## config.mk

```make
export PLATFORM = ihp-sg13g2
export DESIGN_NAME = sprite_line_scheduler
export DESIGN_NICKNAME = d
export VERILOG_FILES = /design/src/rtl/sprite_line_scheduler.sv
export SDC_FILE = /design/constraint.sdc
export NUM_CORES = 1
export LEC_CHECK = 0
export ABC_CLOCK_PERIOD_IN_PS = 3800
export BUFFER_PORTS_ARGS = -buffer_cell sg13g2_buf_2
export CORE_MARGIN = 30
export CORE_UTILIZATION = 54
export CTS_BUF_LIST = sg13g2_buf_8
export CTS_CLUSTER_SIZE = 8
export DETAILED_ROUTE_END_ITERATION = 8
export HOLD_SLACK_MARGIN = 0.02
export PLACE_DENSITY = 0.78
export SYNTH_ARGS = -nofsm -noshare
export SYNTH_HDL_FRONTEND = slang
export SYNTH_SLANG_ARGS = --single-unit
export TNS_END_PERCENT = 1
```

## constraint.sdc

```tcl
create_clock -name clk -period 3.8 [get_ports clk]
set_input_delay 0.76 -clock clk [delete_from_list [all_inputs] [get_ports clk]]
set_output_delay 0.76 -clock clk [all_outputs]
set_load 0.05 [all_outputs]
```

## src/rtl/sprite_line_scheduler.sv

```systemverilog
// Per-scanline sprite evaluator: scans the attribute RAM once per line and publishes
// up to SLOTS visible sprites (front-most first) into a double-buffered output list.
module sprite_line_scheduler #(
    parameter int MAX_SPRITES = 8,
    parameter int SLOTS       = 4,
    localparam int IW         = $clog2(MAX_SPRITES)
) (
    input  logic                  clk,
    input  logic                  reset,
    input  logic                  line_start,
    input  logic [9:0]            next_y,
    input  logic                  cpu_wr_req,
    output logic                  ram_rd_en,
    output logic [IW-1:0]         ram_rd_idx,
    input  logic [9:0]            ram_y,
    input  logic [4:0]            ram_h,
    input  logic                  ram_en,
    output logic [SLOTS-1:0]      slot_valid,
    output logic [SLOTS*IW-1:0]   slot_idx,
    output logic [SLOTS*4-1:0]    slot_row,
    output logic                  list_ready,
    output logic                  late,
    output logic                  overflow,
    output logic                  busy
);

    localparam int CW = $clog2(SLOTS + 1);
    localparam logic [IW-1:0] LAST_IDX = IW'(MAX_SPRITES - 1);

    typedef enum logic [1:0] {IDLE, READ, CHECK, DONE} state_t;

    state_t state_q, state_d;

    logic [9:0]          ly_q, ly_d;
    logic [IW-1:0]       index_q, index_d;
    logic [CW-1:0]       count_q, count_d;
    logic [SLOTS-1:0]    stg_valid_q, stg_valid_d;
    logic [SLOTS*IW-1:0] stg_idx_q, stg_idx_d;
    logic [SLOTS*4-1:0]  stg_row_q, stg_row_d;
    logic                stg_ovf_q, stg_ovf_d;
    logic [SLOTS-1:0]    out_valid_q, out_valid_d;
    logic [SLOTS*IW-1:0] out_idx_q, out_idx_d;
    logic [SLOTS*4-1:0]  out_row_q, out_row_d;
    logic                out_ovf_q, out_ovf_d;
    logic                list_ready_q, list_ready_d;
    logic                late_q, late_d;

    logic signed [10:0]  diff;
    logic [4:0]          h_lim;
    logic                hit;

    // Sprites taller than 16 lines are clipped; a negative diff means the sprite starts below the line.
    always_comb begin
        diff  = $signed({1'b0, ly_q}) - $signed({1'b0, ram_y});
        h_lim = (ram_h > 5'd16) ? 5'd16 : ram_h;
        hit   = ram_en && (diff >= 11'sd0) && (diff < $signed({6'd0, h_lim}));
    end

    always_ff @(posedge clk) begin
        if (reset) begin
            state_q <= IDLE;
        end else begin
            state_q <= state_d;
        end
    end

    always_comb begin
        state_d = state_q;
        case (state_q)
            IDLE:    if (line_start) state_d = READ;
            READ:    if (line_start) state_d = READ;
                     else if (!cpu_wr_req) state_d = CHECK;
            CHECK:   if (line_start) state_d = READ;
                     else if (index_q == LAST_IDX) state_d = DONE;
                     else state_d = READ;
            DONE:    state_d = line_start ? READ : IDLE;
            default: state_d = IDLE;
        endcase
    end

    always_comb begin
        ram_rd_en  = (state_q == READ) && !cpu_wr_req;
        ram_rd_idx = index_q;
        busy       = (state_q != IDLE);
    end

    always_comb begin
        ly_d         = ly_q;
        index_d      = index_q;
        count_d      = count_q;
        stg_valid_d  = stg_valid_q;
        stg_idx_d    = stg_idx_q;
        stg_row_d    = stg_row_q;
        stg_ovf_d    = stg_ovf_q;
        out_valid_d  = out_valid_q;
        out_idx_d    = out_idx_q;
        out_row_d    = out_row_q;
        out_ovf_d    = out_ovf_q;
        list_ready_d = 1'b0;
        late_d       = 1'b0;

        // Publication reads the staging registers before any restart below clears them.
        if (state_q == DONE) begin
            out_valid_d  = stg_valid_q;
            out_idx_d    = stg_idx_q;
            out_row_d    = stg_row_q;
            out_ovf_d    = stg_ovf_q;
            list_ready_d = 1'b1;
        end

        if (line_start) begin
            late_d      = (state_q == READ) || (state_q == CHECK);
            ly_d        = next_y;
            index_d     = '0;
            count_d     = '0;
            stg_valid_d = '0;
            stg_idx_d   = '0;
            stg_row_d   = '0;
            stg_ovf_d   = 1'b0;
        end else if (state_q == CHECK) begin
            if (hit) begin
                if (count_q < CW'(SLOTS)) begin
                    for (int k = 0; k < SLOTS; k++) begin
                        if (count_q == CW'(k)) begin
                            stg_valid_d[k]          = 1'b1;
                            stg_idx_d[k*IW +: IW]   = index_q;
                            stg_row_d[k*4 +: 4]     = diff[3:0];
                        end
                    end
                    count_d = count_q + CW'(1);
                end else begin
                    stg_ovf_d = 1'b1;
                end
            end
            if (index_q != LAST_IDX) index_d = index_q + IW'(1);
        end
    end

    always_ff @(posedge clk) begin
        if (reset) begin
            ly_q         <= '0;
            index_q      <= '0;
            count_q      <= '0;
            stg_valid_q  <= '0;
            stg_idx_q    <= '0;
            stg_row_q    <= '0;
            stg_ovf_q    <= 1'b0;
            out_valid_q  <= '0;
            out_idx_q    <= '0;
            out_row_q    <= '0;
            out_ovf_q    <= 1'b0;
            list_ready_q <= 1'b0;
            late_q       <= 1'b0;
        end else begin
            ly_q         <= ly_d;
            index_q      <= index_d;
            count_q      <= count_d;
            stg_valid_q  <= stg_valid_d;
            stg_idx_q    <= stg_idx_d;
            stg_row_q    <= stg_row_d;
            stg_ovf_q    <= stg_ovf_d;
            out_valid_q  <= out_valid_d;
            out_idx_q    <= out_idx_d;
            out_row_q    <= out_row_d;
            out_ovf_q    <= out_ovf_d;
            list_ready_q <= list_ready_d;
            late_q       <= late_d;
        end
    end

    assign slot_valid = out_valid_q;
    assign slot_idx   = out_idx_q;
    assign slot_row   = out_row_q;
    assign overflow   = out_ovf_q;
    assign list_ready = list_ready_q;
    assign late       = late_q;

endmodule

```

## ihp-sg13g2_excerpts/config.mk

```make
# Excerpt of ihp-sg13g2/config.mk
# A value set with ?= is a default, which the design's own settings replace.
export DONT_USE_CELLS += \
sg13g2_lgcp_1 \
sg13g2_sighold \
sg13g2_slgcp_1 \
sg13g2_dfrbp_2
export IO_PLACER_V ?= Metal2
export IO_PLACER_H ?= Metal3
export CORE_MARGIN ?= 17.5
export PLACE_DENSITY ?= 0.65
export MIN_ROUTING_LAYER    ?= Metal2
export MAX_ROUTING_LAYER    ?= Metal5
```

## ihp-sg13g2_excerpts/tech.lef

```lef
# Excerpt of ihp-sg13g2/lef/sg13g2_tech.lef
LAYER Metal1
  TYPE ROUTING ;
  DIRECTION HORIZONTAL ;
  PITCH 0.42 ;
  WIDTH 0.16 ;
END Metal1
LAYER Metal2
  TYPE ROUTING ;
  DIRECTION VERTICAL ;
  PITCH 0.48 ;
  WIDTH 0.20 ;
END Metal2
LAYER Metal3
  TYPE ROUTING ;
  DIRECTION HORIZONTAL ;
  PITCH 0.42 ;
  WIDTH 0.20 ;
END Metal3
LAYER Metal4
  TYPE ROUTING ;
  DIRECTION VERTICAL ;
  PITCH 0.48 ;
  WIDTH 0.20 ;
END Metal4
LAYER Metal5
  TYPE ROUTING ;
  DIRECTION HORIZONTAL ;
  PITCH 0.42 ;
  WIDTH 0.20 ;
END Metal5
# Excerpt of ihp-sg13g2/lef/sg13g2_stdcell.lef
SITE CoreSite
  CLASS CORE ;
  SIZE 0.48 BY 3.78 ;
END CoreSite
```

## ihp-sg13g2_excerpts/setRC.tcl

```tcl
# Excerpt of ihp-sg13g2/setRC.tcl
# Resistance in kohm and capacitance in pF, per um of wire. Final timing uses extracted values instead.
set_layer_rc -layer Metal2 -resistance 2.53519E-03 -capacitance 1.69121E-04
set_layer_rc -layer Metal3 -resistance 1.54329E-03 -capacitance 1.82832E-04
set_layer_rc -layer Metal4 -resistance 6.31424E-04 -capacitance 1.66454E-04
set_layer_rc -layer Metal5 -resistance 6.84051E-04 -capacitance 8.57431E-05
set_wire_rc -signal -resistance 2.07259E-03 -capacitance 1.73072E-04
set_wire_rc -clock -resistance 2.48603E-03 -capacitance 1.44812E-04
```

## ihp-sg13g2_excerpts/cells.lib

```liberty
/* An excerpt, not the whole library; the values are those that the flow read. Cells: for some kinds
   of gate, the type with the most total area after synthesis of the first run. Some cells of the
   worst setup path after layout of the first run are included. Some of that path's arcs have their
   delay table, in full. Where several tables fit an arc's edges, the slowest sets its delay; tables
   that set no delay on this path are left out. The other tables are samples, cut to their first
   index points. Everything else is left out. */
/* ihp-sg13g2/lib/sg13g2_stdcell_typ_1p20V_25C.lib */
library (sg13g2_stdcell_typ_1p20V_25C) {
  delay_model : table_lookup;
  capacitive_load_unit (1,pf);
  leakage_power_unit : "1pW";
  time_unit : "1ns";
  voltage_unit : "1V";
  input_threshold_pct_fall : 50;
  input_threshold_pct_rise : 50;
  nom_temperature : 25;
  nom_voltage : 1.2;
  output_threshold_pct_fall : 50;
  output_threshold_pct_rise : 50;
  slew_lower_threshold_pct_fall : 20;
  slew_lower_threshold_pct_rise : 20;
  slew_upper_threshold_pct_fall : 80;
  slew_upper_threshold_pct_rise : 80;
  operating_conditions (sg13g2_stdcell_typ_1p20V_25C) {
    process : 1;
    temperature : 25;
    voltage : 1.2;
  }
  lu_table_template (TIMING_DELAY_7x7ds1) {
    variable_1 : input_net_transition;
    variable_2 : total_output_net_capacitance;
  }
  power_lut_template (passive_POWER_7x1ds1) {
    variable_1 : input_transition_time;
  }
  cell (sg13g2_a21o_1) {
    area : 12.7008;
    pin (X) {
      direction : "output";
      function : "((A1*A2)+B1)";
      timing () {
        related_pin : "A2";
        timing_sense : positive_unate;
        timing_type : combinational;
        when : "!B1";
        cell_fall (TIMING_DELAY_7x7ds1) {
          index_1 ("0.0186, 0.0966, 0.174, 0.3294, 0.6408, 1.263, 2.5074");
          index_2 ("0.001, 0.0234, 0.039, 0.0648, 0.108, 0.18, 0.3");
          values ( \
            "0.100553, 0.165033, 0.201213, 0.259171, 0.355489, 0.515701, 0.782203", \
            "0.131804, 0.196942, 0.23306, 0.291116, 0.387456, 0.548023, 0.814058", \
            "0.153553, 0.220067, 0.256482, 0.31468, 0.411171, 0.57123, 0.837844", \
            "0.18601, 0.25557, 0.292401, 0.350942, 0.447564, 0.607951, 0.87445", \
            "0.229472, 0.306266, 0.343796, 0.40263, 0.499519, 0.660145, 0.926723", \
            "0.282862, 0.371853, 0.412092, 0.472445, 0.56862, 0.728643, 0.996356", \
            "0.351107, 0.459021, 0.503041, 0.567354, 0.664991, 0.826321, 1.09324" \
          );
        }
      }
    }
    pin (A1) {
      direction : "input";
      capacitance : 0.00271758;
    }
    pin (A2) {
      direction : "input";
      capacitance : 0.00280734;
    }
    pin (B1) {
      direction : "input";
      capacitance : 0.00263163;
    }
  }
  cell (sg13g2_a21oi_1) {
    area : 9.072;
    cell_leakage_power : 114.477;
    pin (Y) {
      direction : "output";
      function : "!((A1*A2)+B1)";
    }
    pin (A1) {
      direction : "input";
      capacitance : 0.00301392;
    }
    pin (A2) {
      direction : "input";
      capacitance : 0.00304949;
    }
    pin (B1) {
      direction : "input";
      capacitance : 0.00287829;
    }
  }
  cell (sg13g2_dfrbpq_1) {
    area : 48.9888;
    cell_leakage_power : 510.516;
    pin (Q) {
      direction : "output";
      function : "IQ";
    }
    pin (CLK) {
      direction : "input";
      capacitance : 0.00276968;
      internal_power () {
        rise_power (passive_POWER_7x1ds1) {
          index_1 ("0.0186, 0.0966, 0.174");
          values ( \
            "0.0110468, 0.0106605, 0.0106869" \
          );
        }
      }
    }
    pin (D) {
      direction : "input";
      capacitance : 0.00141962;
    }
    pin (RESET_B) {
      direction : "input";
      capacitance : 0.00508666;
    }
    ff (IQ,IQN) {
      clear : "RESET_B'";
      clocked_on : "CLK";
      next_state : "D";
    }
  }
  cell (sg13g2_mux2_1) {
    area : 18.144;
    cell_leakage_power : 246.339;
    pin (X) {
      direction : "output";
      function : "(!S*A0)+(S*A1)";
    }
    pin (A0) {
      direction : "input";
      capacitance : 0.00278055;
    }
    pin (A1) {
      direction : "input";
      capacitance : 0.00288461;
    }
    pin (S) {
      direction : "input";
      capacitance : 0.00505031;
    }
  }
  cell (sg13g2_nand2_1) {
    area : 7.2576;
    cell_leakage_power : 81.2456;
    pin (Y) {
      direction : "output";
      function : "!(A*B)";
    }
    pin (A) {
      direction : "input";
      capacitance : 0.00288593;
    }
    pin (B) {
      direction : "input";
      capacitance : 0.00297812;
    }
  }
  cell (sg13g2_o21ai_1) {
    area : 9.072;
    pin (Y) {
      direction : "output";
      function : "!((A1+A2)*B1)";
      timing () {
        related_pin : "A2";
        timing_sense : negative_unate;
        timing_type : combinational;
        cell_fall (TIMING_DELAY_7x7ds1) {
          index_1 ("0.0186, 0.0966, 0.174, 0.3294, 0.6408, 1.263, 2.5074");
          index_2 ("0.001, 0.0234, 0.039, 0.0648, 0.108, 0.18, 0.3");
          values ( \
            "0.0393224, 0.133673, 0.19786, 0.304057, 0.481726, 0.777599, 1.27088", \
            "0.0625656, 0.168741, 0.233757, 0.340186, 0.518086, 0.81456, 1.30742", \
            "0.0752713, 0.197652, 0.26575, 0.373535, 0.551716, 0.848064, 1.34173", \
            "0.0903018, 0.244209, 0.320506, 0.435625, 0.617644, 0.914489, 1.40805", \
            "0.105905, 0.314431, 0.408094, 0.540585, 0.739224, 1.04678, 1.54334", \
            "0.119384, 0.412472, 0.536391, 0.703169, 0.938571, 1.28172, 1.80436", \
            "0.127418, 0.532428, 0.707497, 0.935265, 1.23622, 1.65535, 2.25106" \
          );
        }
      }
    }
    pin (A1) {
      direction : "input";
      capacitance : 0.00337155;
    }
    pin (A2) {
      direction : "input";
      capacitance : 0.0033406;
    }
    pin (B1) {
      direction : "input";
      capacitance : 0.00320963;
    }
  }
}
```

Word-level counts from Yosys, hierarchy flattened
Index checks and enable logic that the tools add are counted.
{"block": "classes", "add_sub_neg": 3, "n_lt_le_gt_ge": 4, "n_eq_ne": 10, "muxes": 9, "bitwise": 2, "n_reduce_logical": 18}
{"cell": "4-bit AND reduction", "n": 4}
{"cell": "11-bit by 1-bit >= comparator with 1-bit output, second input constant", "n": 1}
{"cell": "11-bit by 6-bit < comparator with 1-bit output", "n": 1}
{"cell": "10-bit by 10-bit subtractor with 11-bit output", "n": 1}
{"cell": "2-bit 2-to-1 mux", "n": 5}
{"cell": "2-bit one-hot mux with 4 select lines", "n": 1}
{"cell": "3-bit by 1-bit adder with 3-bit output, second input constant", "n": 2}
{"cell": "3-bit by 2-bit == test with 1-bit output, second input constant", "n": 2}
{"cell": "3-bit != test, second input constant", "n": 2}
{"cell": "3-bit AND reduction", "n": 2}
{"cell": "5-bit greater-than comparator, second input constant", "n": 1}
{"cell": "5-bit 2-to-1 mux", "n": 1}
{"cell": "2-bit == test, second input constant", "n": 2}
{"cell": "2-bit AND reduction", "n": 2}
{"cell": "2-bit OR reduction", "n": 2}
{"cell": "3-bit by 1-bit == test with 1-bit output, second input constant", "n": 1}
{"cell": "3-bit == test, second input constant", "n": 1}
{"cell": "1-bit logical AND", "n": 3}
{"cell": "3-bit zero test", "n": 1}
{"cell": "3-bit < comparator, second input constant", "n": 1}
{"cell": "2-bit by 1-bit == test with 1-bit output, second input constant", "n": 1}
{"cell": "2-bit zero test", "n": 1}
{"cell": "1-bit 2-to-1 mux", "n": 2}
{"cell": "2-bit != test, second input constant", "n": 1}
{"cell": "other kinds (4)", "n": 5}
{"block": "totals", "reg_bits": 86, "inputBits": 30, "out_inout_bits": 40, "elab_cells": 69}

Depth between registers and ports, before layout
Gate-level depths: netlist of the first run.
{"block": "logic_depth", "word_depth": 5, "ltp_mapped": 11, "ltp_nobuf": 8}

Worst setup path after synthesis of the first run
Ideal clock, no wire load.
{"block": "synth_path", "path_kind": "input to register", "from": "input ram_y[1]", "to": "register stg_row_q[2]", "setup_ps": 122, "t_arrival_ps": 2071, "t_required_ps": 3678, "setup_slack_ps": 1607, "path_stages": 10, "n_path_buf": 2, "path_cell_list": "nand2b_2 -> a221oi_1 -> o21ai_1 -> buf_4 -> a21o_1 -> and4_2 -> nor3_2 -> and4_1 -> buf_2 -> mux2_1"}
{"block": "synth_between", "elab_chain_len": 5, "elab_cells_between_ends": 6, "cone_classes": "add/sub (1); order compare (2); reduce/logical (3)"}
{"element": "from (decl)", "line": "15", "text": "input logic [9:0] ram_y,"}
{"element": "10-bit by 10-bit subtractor with 11-bit output (*)", "line": "54", "text": "diff = $signed({1'b0, ly_q}) - $signed({1'b0, ram_y});"}
{"element": "11-bit by 1-bit >= comparator with 1-bit output", "line": "56", "text": "hit = ram_en && (diff >= 11'sd0) && (diff < $signed({6'd0, h_lim}));"}
{"element": "1-bit logical AND (2 in a row)", "line": "56"}
{"element": "4-bit AND reduction (no source line)"}
{"element": "to (signal assigned)", "line": "160", "text": "stg_row_q <= stg_row_d;"}
{"element": "to (decl)", "line": "39", "text": "logic [SLOTS*4-1:0] stg_row_q, stg_row_d;"}
Mark *: on every way between the ends. The rest lies on a longest branch, timed or not.
A chain may end at the register's enable or synchronous reset.

Worst setup path in the final report of the first run
{"block": "layout_path", "from": "input ram_y[1]", "to": "register stg_row_q[4]"}
{"block": "layout_between", "elab_chain_len": 5, "elab_cells_between_ends": 6, "cone_classes": "add/sub (1); order compare (2); reduce/logical (3)"}
{"element": "10-bit by 10-bit subtractor with 11-bit output (*)", "line": "54"}
{"element": "11-bit by 1-bit >= comparator with 1-bit output", "line": "56"}
{"element": "1-bit logical AND", "line": "56"}
{"element": "1-bit logical AND (*)", "line": "56"}
{"element": "4-bit AND reduction (no source line) (*)"}
Marked as above.

Use of the excerpt's cells after synthesis of the first run
{"lib_cell": "dfrbpq_1", "n": 86, "area_um2": 4213.0}
{"lib_cell": "nand2_1", "n": 94, "area_um2": 682.2}
{"lib_cell": "mux2_1", "n": 32, "area_um2": 580.6}
{"lib_cell": "a21oi_1", "n": 61, "area_um2": 553.4}
{"lib_cell": "o21ai_1", "n": 6, "area_um2": 54.4}
{"lib_cell": "a21o_1", "n": 3, "area_um2": 38.1}
{"lib_cell": "types not in the excerpt (26)", "n": 175, "area_um2": 1602.0}
{"lib_cell": "all cells", "n": 457, "area_um2": 7723.8}

Worst setup path after layout of the first run, arc by arc
Extracted parasitics: loads include the wires, and delays are computed at the effective capacitance, not at the whole load.
{"block": "layout_path_start", "path_kind": "input to register", "input_arrival_ns": 0.7600}
{"lib_cell": "buf_2", "arc": "A to X", "edges": "fall to fall", "input_wire_delay_ns": 0.0001, "input_slew_ns": 0.0002, "output_load_pF": 0.0123, "cell_delay_ns": 0.0675}
{"lib_cell": "nand2b_2", "arc": "A_N to Y", "edges": "fall to fall", "input_wire_delay_ns": 0.0001, "input_slew_ns": 0.0304, "output_load_pF": 0.0094, "cell_delay_ns": 0.1090}
{"lib_cell": "a221oi_1", "arc": "B2 to Y", "edges": "fall to rise", "input_wire_delay_ns": 0.0001, "input_slew_ns": 0.0517, "output_load_pF": 0.0176, "cell_delay_ns": 0.2682}
{"lib_cell": "o21ai_1", "arc": "A2 to Y", "edges": "rise to fall", "input_wire_delay_ns": 0.0002, "input_slew_ns": 0.2763, "output_load_pF": 0.0252, "cell_delay_ns": 0.2366}
{"lib_cell": "a21o_1", "arc": "A2 to X", "edges": "fall to fall", "input_wire_delay_ns": 0.0003, "input_slew_ns": 0.1785, "output_load_pF": 0.0078, "cell_delay_ns": 0.1748}
{"lib_cell": "and4_2", "arc": "C to X", "edges": "fall to fall", "input_wire_delay_ns": 0.0000, "input_slew_ns": 0.0420, "output_load_pF": 0.0098, "cell_delay_ns": 0.1106}
{"lib_cell": "nor3_2", "arc": "A to Y", "edges": "fall to rise", "input_wire_delay_ns": 0.0000, "input_slew_ns": 0.0339, "output_load_pF": 0.0251, "cell_delay_ns": 0.1827}
{"lib_cell": "nand4_1", "arc": "B to Y", "edges": "rise to fall", "input_wire_delay_ns": 0.0004, "input_slew_ns": 0.1986, "output_load_pF": 0.0560, "cell_delay_ns": 0.5780}
{"lib_cell": "mux2_1", "arc": "S to X", "edges": "fall to fall", "input_wire_delay_ns": 0.0008, "input_slew_ns": 0.6244, "output_load_pF": 0.0037, "cell_delay_ns": 0.2489}
{"block": "layout_capture", "t_arrival_ns": 2.7382, "t_required_ns": 3.9096, "setup_slack_ns": 1.1714}

==> results of run 1 <==
[tightest hold or removal path: stages (launching register included)]
cell      delay [ps]
dfrbpq_1         170
inv_1             30
a21oi_1           50
[state kept, by name (all words and copies together), names as in the netlist]
signal,count
slot_row,16
stg_row_q,16
slot_idx,12
stg_idx_q,12
ly_q,10
slot_valid,4
stg_valid_q,4
count_q,3
ram_rd_idx,3
state_q,2
late,1
list_ready,1
overflow,1
stg_ovf_q,1
[where the power goes]
group	total [W]	switching [W]	internal, W
logic	0.0000954	0.0000594	0.0000360
clock network	0.000570	0.000236	0.000333
registers	0.00124	0.00000416	0.00123
total	0.00190	0.000300	0.00160
[final cells by class]
| class | instances | area (µm²) | share of cell area (%) |
|---|---|---|---|
| clock buffer | 17 | 401 | 4.28 |
| clock inverter | 10 | 54.4 | 0.580 |
| inverter | 15 | 81.6 | 0.871 |
| multi-input combinational | 327 | 3190 | 34.0 |
| sequential | 86 | 4210 | 44.9 |
| tie | 86 | 624 | 6.66 |
| timing repair buffer | 95 | 815 | 8.69 |
[path summary, 6_finish.rpt]
path                               startpoint                          end  slack, ps
setup reg to reg         ly_q[1]$_SDFFE_PP0P_    stg_row_q[4]$_SDFFE_PP0P_       1590
hold reg to reg   stg_valid_q[3]$_SDFFE_PP0P_  stg_valid_q[3]$_SDFFE_PP0P_        290
hold / removal    stg_valid_q[3]$_SDFFE_PP0P_  stg_valid_q[3]$_SDFFE_PP0P_        290
setup / recovery                     ram_y[1]    stg_row_q[4]$_SDFFE_PP0P_       1170
[metrics by stage]
stage               power [W]  cells  hold WS [ps]  cell area (µm²)
global route          0.00196    636           310             9380
floorplan             0.00131    542           270             8340
finish                0.00190    636           295             9380
detailed placement    0.00134    609           286             8920
CTS                   0.00191    636           296             9380
global placement      0.00134    609           282             8920
[layout by cell type, fill, tap and decap left out, types with 8 or more instances in the layout]
cell type	Yosys	final
nor2_1	18	18
nand4_1	8	8
nand2_1	94	94
tiehi	1	86
nand2b_1	15	15
buf_8	0	17
a21oi_1	61	61
and2_1	36	36
buf_2	1	69
nor2b_1	12	12
dfrbpq_1	86	86
buf_1	23	26
mux2_1	32	32
inv_1	15	25
[cells by family after synthesis]
family | after synthesis | synth area share (%)
and+or+nand+nor | 216 | 23.8
DFF | 86 | 54.5
AOI/OAI and AO/OA | 74 | 9.02
buffers and inverters | 43 | 4.09
muxes | 32 | 7.52
xor gates and xnor gates | 5 | 0.940
other | 1 | 0.0940
[routing by layer]
metal	vias to the layer above	GRT usage, %	wire length (µm)
Metal1	1851	-	-
Metal2	1531	15.6	7690
Metal3	49	9.86	6480
Metal4	2	0.212	252
Metal5	-	0	8
==> Flow_metrics.wiki, run 1 <==
{| class="wikitable"
! Metric !! Value
|-
| Root cell of the clock tree || buf_8
|-
| Setup repair bufs after CTS || 0
|-
| Largest area contributor in the synthesized netlist || dfrbpq_1
|-
| CTS hold repair buffers || 0
|-
| CP top delay family || simple AND/OR/NAND/NOR gates
|-
| Clock Path Buffers || 2
|-
| Antenna-violating nets left || 0
|-
| TNS Setup || 0 ps
|-
| Antenna diode count || 0
|-
| Relative slew margins || between 70% and 80%
|-
| Register bit total from synthesis || 86
|-
| Half-perimeter wire length after detailed placement || 11600 µm
|-
| Number of levels the H-tree was split into || 4
|-
| Leading post-synthesis cells by cell area || dfrbpq_1 55%, nand2_1 8.8%, mux2_1 7.5%
|-
| Boundary pin count || 70
|-
| Synth warn || 1
|-
| Die footprint || between 0.03 and 0.04 mm²
|-
| Area grow syn2layout || 21.4%
|-
| Number of slew-limit violations in the final report || 0
|-
| Leading cell type by number of instances after synthesis || nand2_1
|-
| Total number of cells along the worst setup path || 9
|-
| Clock transition at the register clock pins on the worst setup and hold paths after CTS || 30 ps
|-
| FF-to-FF path depth || 8
|-
| Cell count of the worst hold path || 2
|-
| Port Buf Inserts || 69
|-
| Fraction of layout cells with a size suffix above 1 || 14.2%
|-
| Path type of the worst min-delay path || flip-flop to flip-flop
|-
| Max stage delay cell, worst path || nand4_1
|-
| Period utilisation layout || 69.2%
|-
| Total global routing track utilization || 6.25%
|-
| Number of maximum-capacitance violations || 0
|-
| Antenna violations before repair || 0
|-
| Worst Setup Slack, final || roughly 1200 ps
|-
| Count of buffering cells on the critical path with inverters included || 1
|-
| Post-synthesis instance total || ~460
|-
| Nature of the critical path startpoint || input port
|-
| Utilization of the core after routing || 67.2%
|-
| Static leakage || 327 nW
|-
| Top achievable clock speed || 380 MHz
|-
| Final routed wirelength across all metal layers || 14400 µm
|-
| Synth Flop Type || dfrbpq_1
|-
| Violations in the final reports || max-fanout violations
|-
| Clock period minus worst slack || 2630 ps
|-
| Maximum vdd ir drop || a little under 3 mV
|-
| Vias per inst || 5.40
|-
| Type of the worst setup path || input port to flip-flop
|-
| Number of tapcells || 0
|-
| Routability congestion estimate from global placement || 0.516
|-
| Average wire per cell in the routed design || between 20 and 25 µm
|-
| Hold Fails Final Rpt || 0
|-
| Number of clock buffers inserted by TritonCTS || 17
|-
| Setup skew after layout || 4.20 ps
|-
| Core outline area || around 0.014 mm²
|-
| Starting utilization of the core area || between 50 and 60%
|-
| Mean Syn Cell Area || 16.9 µm²
|-
| Delay contributed by the slowest stage of the critical path || 580 ps
|-
| Number of gates resized after CTS || 0
|-
| Arrival time at the worst endpoint || 2740 ps
|-
| CP Data Required Time || a little under 4000 ps
|-
| Number of max-fanout violations in the final report || 1
|-
| Vertical die dimension || 180 µm
|-
| Setup Viol. Count Final || 0
|-
| CTS tree || done
|-
| Worst Setup End Kind || flip-flop
|-
| Via count of the first global-routing pass || 3525
|-
| Vias || 3433
|-
| Largest net degree at the start of global routing || 17
|-
| Total gr overflow || 0
|-
| Wire length of the first global-routing pass || about 22000 µm
|-
| Area of the mapped netlist || 0.00772 mm²
|-
| Unrepaired setup endpoints after global routing || false
|-
| Total Nets Final || around 660
|-
| Die width || 180 µm
|-
| Post-synth top cells || 94 x nand2_1, 86 x dfrbpq_1, 61 x a21oi_1
|-
| Proportion of synthesized chip area in sequential cells || 54.5%
|-
| Placement Setup Slack || between 900 and 1000 ps
|-
| Filler instances || around 710
|-
| FP Rows || 31
|-
| Latest clock arrival within the worst-skew pair || 230 ps
|-
| # clock sinks || 86
|-
| Number of DRC violations after detailed routing || 0
|-
| Largest driver fanout on the critical path || 8
|-
| CP cell instances || buf_2 -> nand2b_2 -> a221oi_1 -> o21ai_1 -> a21o_1 -> and4_2 -> nor3_2 -> nand4_1 -> mux2_1
|-
| Power Density || 203 mW/mm²
|-
| Detailed Route Iter0 Violations || 135
|-
| Actual transition at the worst max-transition pin || 624 ps
|-
| Area share of the leading cell type in the synthesized netlist || 54.5%
|-
| Run status || finished, violations left
|-
| Number of distinct library cells after synthesis || 32
|-
| Number of search-and-repair iterations in the first detailed-routing pass || 4
|}
Power figures use the tool's default switching activity.
==> run 2: changes to the inputs <==
--- a/config.mk
+++ b/config.mk
@@ -5,7 +5,7 @@
 export SDC_FILE = /design/constraint.sdc
 export NUM_CORES = 1
 export LEC_CHECK = 0
-export ABC_CLOCK_PERIOD_IN_PS = 3800
+export ABC_CLOCK_PERIOD_IN_PS = 2500
 export BUFFER_PORTS_ARGS = -buffer_cell sg13g2_buf_2
 export CORE_MARGIN = 30
 export CORE_UTILIZATION = 54
==> constraint.sdc (replaced) <==
create_clock -name clk -period 2.5 [get_ports clk]
set_input_delay 0.5 -clock clk [delete_from_list [all_inputs] [get_ports clk]]
set_output_delay 0.5 -clock clk [all_outputs]
set_load 0.05 [all_outputs]
==> run 2 against run 1 <==
The flow still finishes with violations (max-fanout violations). Critical path depth up 1. Total power up 52%. Global-route usage barely moved. Clock power increased by 52%. Non-clock buffer count increased by 4. First-iteration DRC count is 27% higher. Design area is 0.31% higher. Critical endpoint is now stg_row_q[13]$_SDFFE_PP0P_. Highest routed layer is now Metal4.
==> Flow_metrics.wiki, run 2 (same netlist as run 1, synthesis figures left out) <==
{| class="wikitable"
! Metric !! Value
|-
| Run status || finished, violations left
|-
| Violations in the final reports || max-fanout violations
|-
| Root cell of the clock tree || buf_8
|-
| Type of the worst setup path || input port to flip-flop
|-
| FF-to-FF path depth || 9
|-
| Max stage delay cell, worst path || buf_1
|-
| Number of max-fanout violations in the final report || 1
|-
| Metal3 Wirelength || 6340 µm
|-
| Starting utilization of the core area || between 50% and 60%
|-
| Worst Setup End Kind || flip-flop
|-
| Number of clock buffers inserted by TritonCTS || 17
|-
| Most frequent cells in the layout || 94 x nand2_1, 86 x dfrbpq_1, 86 x tiehi, 69 x buf_2, 61 x a21oi_1
|-
| Antenna diode count || 0
|-
| Boundary pin count || 70
|-
| Vertical die dimension || 180 µm
|-
| Overall Power || 0.00289 W
|-
| Number of slew-limit violations in the final report || 0
|-
| Largest driver fanout on the critical path || 8
|-
| Count of buffering cells on the critical path with inverters included || 2
|-
| Critical Path Source || ram_y[1]
|-
| Reg-to-reg startpoint || ly_q[1]$_SDFFE_PP0P_
|-
| Metal4 WL post-DR || around 280 µm
|-
| End point of the critical path || stg_row_q[13]$_SDFFE_PP0P_
|-
| Setup repair bufs after CTS || 0
|-
| Setup skew after layout || roughly 4.9 ps
|-
| Relative slew margins || 86.9%
|-
| Area grow syn2layout || 21.8%
|-
| Period utilisation layout || 80.2%
|-
| Most common cell after layout, fill and taps aside || nand2_1
|-
| Fraction of layout cells with a size suffix above 1 || 14.1%
|-
| Setup Viol. Count Final || 0
|-
| Total global routing track utilization || 6.30%
|-
| Final design area excluding fillers || 0.00941 mm²
|-
| Capturing point of the worst reg2reg path || stg_row_q[13]$_SDFFE_PP0P_
|-
| Port Buf Inserts || 69
|-
| Routability congestion estimate from global placement || about 0.52
|-
| Top achievable clock speed || 499 MHz
|-
| Antenna-violating nets left || 0
|-
| CTS tree || done
|-
| Number of tapcells || 0
|-
| Number of maximum-capacitance violations || 0
|-
| Delay contributed by the slowest stage of the critical path || approximately 220 ps
|-
| Final routed wirelength across all metal layers || between 10000 and 15000 µm
|-
| # clock sinks || 86
|-
| Vias per inst || 5.37
|-
| Arrival time at the worst endpoint || 2110 ps
|-
| Post-Place Cell Area || 0.00895 mm²
|-
| Static leakage || 330 nW
|-
| Power Density || between 300 and 400 mW/mm²
|-
| Clock transition at the register clock pins on the worst setup and hold paths after CTS || ~30 ps
|-
| Wire length of the first global-routing pass || 23000 µm
|-
| Die footprint || 0.0323 mm²
|-
| CP Data Required Time || 2610 ps
|-
| Latest clock arrival within the worst-skew pair || between 200 and 250 ps
|-
| Number of DRC violations after detailed routing || 0
|-
| Largest net degree at the start of global routing || 17
|-
| Average wire per cell in the routed design || 22.7 µm
|-
| Actual transition at the worst max-transition pin || 329 ps
|-
| CP top delay family || simple AND/OR/NAND/NOR gates
|-
| Number of gates resized after CTS || 0
|-
| Antenna violations before repair || 0
|-
| Path type of the worst min-delay path || flip-flop to flip-flop
|-
| Total Nets Final || 662
|-
| Core outline area || 0.0139 mm²
|-
| Hold Fails Final Rpt || 0
|-
| Die width || 180 µm
|-
| Highest metal layer used by the detailed router || Metal4
|-
| TNS Setup || 0 ps
|-
| Worst Hold Slack || 293 ps
|-
| Total number of cells along the worst setup path || 10
|-
| Clock period minus worst slack || 2010 ps
|-
| Post-route Metal2 wirelength || 7930 µm
|-
| Inst Count DP || 613
|-
| CTS hold repair buffers || 0
|-
| Number of levels the H-tree was split into || 4
|-
| Detailed Route Iter0 Violations || 171
|-
| Nature of the critical path startpoint || input port
|-
| Unrepaired setup endpoints after global routing || false
|-
| CP cell instances || buf_2 -> nand2b_2 -> a221oi_1 -> o21ai_1 -> a21o_1 -> and4_2 -> nor3_2 -> nand4_1 -> buf_1 -> mux2_1
|-
| Half-perimeter wire length after detailed placement || ~12000 µm
|-
| Vias || approximately 3400
|-
| Total gr overflow || 0
|-
| Via count of the first global-routing pass || ~3600
|-
| Number of search-and-repair iterations in the first detailed-routing pass || 6
|-
| Worst-case register-to-register setup slack || around 650 ps
|-
| Clock Path Buffers || 2
|-
| Maximum vdd ir drop || 5.21 mV
|-
| Number of standard cells in the final layout excluding fillers || 640
|-
| FP Rows || 31
|}
## run 2: final cells by class
class	instances	area, µm²
Multi-Input combinational cell	327	3190
Clock buffer	17	401
Timing Repair Buffer	99	844
Sequential cell	86	4210
Fill cell	695	4540
Tie cell	86	624
Inverter	15	81.6
Clock inverter	10	54.4
## run 2: stage by stage
step                      setup slack, ps  utilization, %
after CTS                             530            67.4
after global routing                  407            67.4
after detailed placement              293            64.2
final                                 494            67.4
after global placement                363            64.2
after floorplan                       567               -
## run 2: worst reg2reg max path, stage by stage, from the launching register on
cell and delay [ps]:
dfrbpq_1 220, nand2b_2 70, a221oi_1 190, o21ai_1 200, a21o_1 170, and4_2 110, nor3_2 180, nand4_1 180
buf_1 220, mux2_1 180
## run 2: power breakdown
group          total [W]  switching [W]  internal, W
clock           0.000868       0.000361     0.000507
sequential       0.00188     0.00000663      0.00187
combinational   0.000147      0.0000917    0.0000553
## run 2: how the worst min path moves through the flow
stage	slack (ps)	depth (start not counted)	to	startpoint
floorplan	270	2	stg_ovf_q$_SDFFE_PP0P_	stg_ovf_q$_SDFFE_PP0P_
global placement	280	2	stg_valid_q[2]$_SDFFE_PP0P_	stg_valid_q[2]$_SDFFE_PP0P_
detailed placement	290	2	stg_valid_q[1]$_SDFFE_PP0P_	stg_valid_q[1]$_SDFFE_PP0P_
CTS	300	2	stg_valid_q[1]$_SDFFE_PP0P_	stg_valid_q[1]$_SDFFE_PP0P_
global route	310	2	slot_row[1]$_SDFFE_PP0P_	stg_row_q[1]$_SDFFE_PP0P_
finish	290	2	stg_valid_q[1]$_SDFFE_PP0P_	stg_valid_q[1]$_SDFFE_PP0P_
## run 2: layer usage
layer	GRT usage [%]	vias to the layer above
Metal4	0.127	0
Metal5	0	-
Metal3	10.0	57
Metal2	15.7	1517
Metal1	-	1862
==> run 3: changes to the inputs <==
--- a/config.mk
+++ b/config.mk
@@ -5,15 +5,15 @@
 export SDC_FILE = /design/constraint.sdc
 export NUM_CORES = 1
 export LEC_CHECK = 0
-export ABC_CLOCK_PERIOD_IN_PS = 2500
+export ABC_CLOCK_PERIOD_IN_PS = 1700
 export BUFFER_PORTS_ARGS = -buffer_cell sg13g2_buf_2
 export CORE_MARGIN = 30
-export CORE_UTILIZATION = 54
+export CORE_UTILIZATION = 52
 export CTS_BUF_LIST = sg13g2_buf_8
 export CTS_CLUSTER_SIZE = 8
 export DETAILED_ROUTE_END_ITERATION = 8
 export HOLD_SLACK_MARGIN = 0.02
-export PLACE_DENSITY = 0.78
+export PLACE_DENSITY = 0.79
 export SYNTH_ARGS = -nofsm -noshare
 export SYNTH_HDL_FRONTEND = slang
 export SYNTH_SLANG_ARGS = --single-unit
==> constraint.sdc (replaced) <==
create_clock -name clk -period 1.7 [get_ports clk]
set_input_delay 0.34 -clock clk [delete_from_list [all_inputs] [get_ports clk]]
set_output_delay 0.34 -clock clk [all_outputs]
set_load 0.05 [all_outputs]
==> run 3 against run 2 <==
The run still ends with max-fanout violations unresolved. Clock power grew 45%. Global-route usage shrank 0.23 points. Routed wire length barely moved. Via count grew 1.0%. Die area grew 2.6%. Design area increased by 3.0%. Total power increased by 47%. Non-clock buffer count increased by 30. Sequential power is 47% higher. Clock skew up 5.3 ps. Worst hold slack got worse by 9.2 ps. Worst setup slack got worse by 460 ps. Largest cell class unchanged. Highest routed layer unchanged.
==> Flow_metrics.wiki, run 3 (same netlist as run 1, synthesis figures left out) <==
{| class="wikitable"
! Metric !! Value
|-
| Seq. cell area || 0.00422 mm²
|-
| Net Sw Power || 0.000668 W
|-
| Port Buf Inserts || 69
|-
| Run status || finished, violations left
|-
| Metal4 WL post-DR || 243 µm
|-
| Latest clock arrival within the worst-skew pair || 230 ps
|-
| Core outline area || 0.0147 mm²
|-
| Number of search-and-repair iterations in the first detailed-routing pass || 4
|-
| Average wire per cell in the routed design || 21.7 µm
|-
| Worst Setup Slack, final || roughly 30 ps
|-
| Unrepaired setup endpoints after global routing || true
|-
| Actual transition at the worst max-transition pin || 265 ps
|-
| Antenna diode count || 0
|-
| Share of total power consumed by net switching || 15.7%
|-
| Setup Viol. Count Final || 0
|-
| Wire length of the first global-routing pass || approximately 23000 µm
|-
| Footprint of the multi-input gates || 0.00320 mm²
|-
| Arrival time at the worst endpoint || 1770 ps
|-
| Clock Path Buffers || 2
|-
| Number of tapcells || 0
|-
| Number of maximum-capacitance violations || 0
|-
| Most frequent cells in the layout || 92 x nand2_1, 86 x tiehi, 83 x dfrbpq_1, 74 x buf_2, 60 x a21oi_1
|-
| Boundary pin count || 70
|-
| Worst-case register-to-register setup slack || about 40 ps
|-
| FP Rows || 32
|-
| Metal3 Wirelength || between 6000 and 7000 µm
|-
| Starting utilization of the core area || ~53%
|-
| Number of DRC violations after detailed routing || 0
|-
| Final routed wirelength across all metal layers || 14500 µm
|-
| Area grow syn2layout || 25.5%
|-
| Top achievable clock speed || roughly 600 MHz
|-
| Power Density || 441 mW/mm²
|-
| Number of max-fanout violations in the final report || 1
|-
| Post-route Metal2 wirelength || just under 8000 µm
|-
| Nature of the critical path startpoint || input port
|-
| Critical Path Source || ram_y[1]
|-
| Number of slew-limit violations in the final report || 0
|-
| Total gr overflow || 0
|-
| Number of levels the H-tree was split into || 4
|-
| Die width || 182 µm
|-
| Setup skew after layout || 10.2 ps
|-
| Fraction of layout cells with a size suffix above 1 || 15.8%
|-
| Placement Setup Slack || -217 ps
|-
| Most common cell after layout, fill and taps aside || nand2_1
|-
| Number of clock buffers inserted by TritonCTS || 17
|-
| Antenna violations before repair || 0
|-
| Power Internal || 0.00360 W
|-
| Maximum vdd ir drop || around 5.7 mV
|-
| Vias per inst || 5.18
|-
| Detailed Route Iter0 Violations || 140
|-
| Capturing point of the worst reg2reg path || stg_idx_q[0]$_SDFFE_PP0P_
|-
| Root cell of the clock tree || buf_8
|-
| Total global routing track utilization || 6.07%
|-
| Half-perimeter wire length after detailed placement || 11900 µm
|-
| Fraction of power consumed by combinational cells || 5.6%
|-
| Type of the worst setup path || input port to flip-flop
|-
| CP Data Required Time || roughly 1800 ps
|-
| CTS tree || done
|-
| Die footprint || approximately 0.033 mm²
|-
| Vertical die dimension || 182 µm
|-
| Filler instances || 723
|-
| Worst Hold Slack || around 280 ps
|-
| Static leakage || about 360 nW
|-
| Utilization of the core after routing || 66.0%
|-
| Reg-to-reg startpoint || ly_q[1]$_SDFFE_PP0P_
|-
| Relative slew margins || 89.4%
|-
| Largest net degree at the start of global routing || 17
|-
| Hold Fails Final Rpt || 0
|-
| Worst Setup End Kind || flip-flop
|-
| Clock Power Share || 29.6%
|-
| Routability congestion estimate from global placement || 0.527
|-
| End point of the critical path || stg_idx_q[0]$_SDFFE_PP0P_
|-
| Clock period minus worst slack || 1670 ps
|-
| Largest driver fanout on the critical path || 6
|-
| Clock transition at the register clock pins on the worst setup and hold paths after CTS || 30 ps
|-
| Vias || 3472
|-
| Antenna-violating nets left || 0
|-
| Violations in the final reports || max-fanout violations
|-
| FF-to-FF path depth || 8
|-
| Via count of the first global-routing pass || about 3500
|-
| # clock sinks || 86
|-
| Total Nets Final || 692
|-
| Period utilisation layout || 98.2%
|-
| Proportion of power drawn by flip-flops and latches || 64.8%
|-
| Path type of the worst min-delay path || input port to flip-flop
|}
[run 3: cell count changes in the layout (fill, tap and decap cells not counted), moves of 2 or more]
cell / change
buf_4: +3
dfrbpq_2: +3
dfrbpq_1: -3
buf_1: +21
buf_2: +5
nand2_1: -2
nand2_2: +2
[run 3: area by class of cell]
type | instances | share of cell area [%]
clock buffer | 17 | 4.14
clock inverter | 10 | 0.562
inverter | 15 | 0.843
multi-input combinational | 327 | 33.0
sequential | 86 | 43.5
tie | 86 | 6.44
timing repair buffer | 129 | 11.4
[run 3: through the flow]
stage,TNS (ps),power [W],cell area [µm²],instances
2_1_floorplan,-179,0.00294,8360,542
3_3_place_gp,-4320,0.00301,9160,637
3_5_place_dp,-6360,0.00302,9160,637
4_1_cts,0,0.00428,9620,664
5_1_grt,-705,0.00441,9690,670
6_report,0,0.00427,9690,670
[run 3: worst max-delay path: stages]
cell and delay [ps]:
buf_8 60, nand2b_2 100, a221oi_1 190, o21ai_1 210, a21o_1 160, and4_2 100, nor3_2 170, and4_1 270
mux2_1 190
[run 3: what timing repair did]
item / in CTS / in global routing
pin swaps: 1 / 12
setup endpoints to repair: 3 / 34
gates resized for setup: 0 / 7
hold buffers: 0 / 0
setup buffers: 0 / 6
[run 3: how the worst min path moves through the flow]
stage	from	end	slack [ps]	cells past startpoint
3_5_place_dp	stg_valid_q[3]$_SDFFE_PP0P_	stg_valid_q[3]$_SDFFE_PP0P_	280	2
6_report	next_y[4]	ly_q[4]$_SDFFE_PP0P_	280	3
4_1_cts	next_y[4]	ly_q[4]$_SDFFE_PP0P_	270	3
5_1_grt	next_y[4]	ly_q[4]$_SDFFE_PP0P_	250	3
3_3_place_gp	stg_valid_q[2]$_SDFFE_PP0P_	stg_valid_q[2]$_SDFFE_PP0P_	280	2
2_1_floorplan	stg_ovf_q$_SDFFE_PP0P_	stg_ovf_q$_SDFFE_PP0P_	270	2
[run 3: layer usage]
| metal | GRT usage, % | up-vias | share of wire (%) |
|---|---|---|---|
| Metal5 | 0 | - | 0 |
| Metal4 | 0.0664 | 0 | 1.7 |
| Metal3 | 9.86 | 44 | 44 |
| Metal2 | 14.9 | 1502 | 54 |
| Metal1 | - | 1926 | - |
[run 3: power groups by stage]
stage / combinational, W / clock, W / sequential [W]
final: 0.000239 / 0.00126 / 0.00277
after global routing: 0.000266 / 0.00138 / 0.00276
after CTS: 0.000227 / 0.00129 / 0.00276
after detailed placement: 0.000226 / 0 / 0.00279
after global placement: 0.000219 / 0 / 0.00279
after floorplan: 0.000150 / 0 / 0.00279
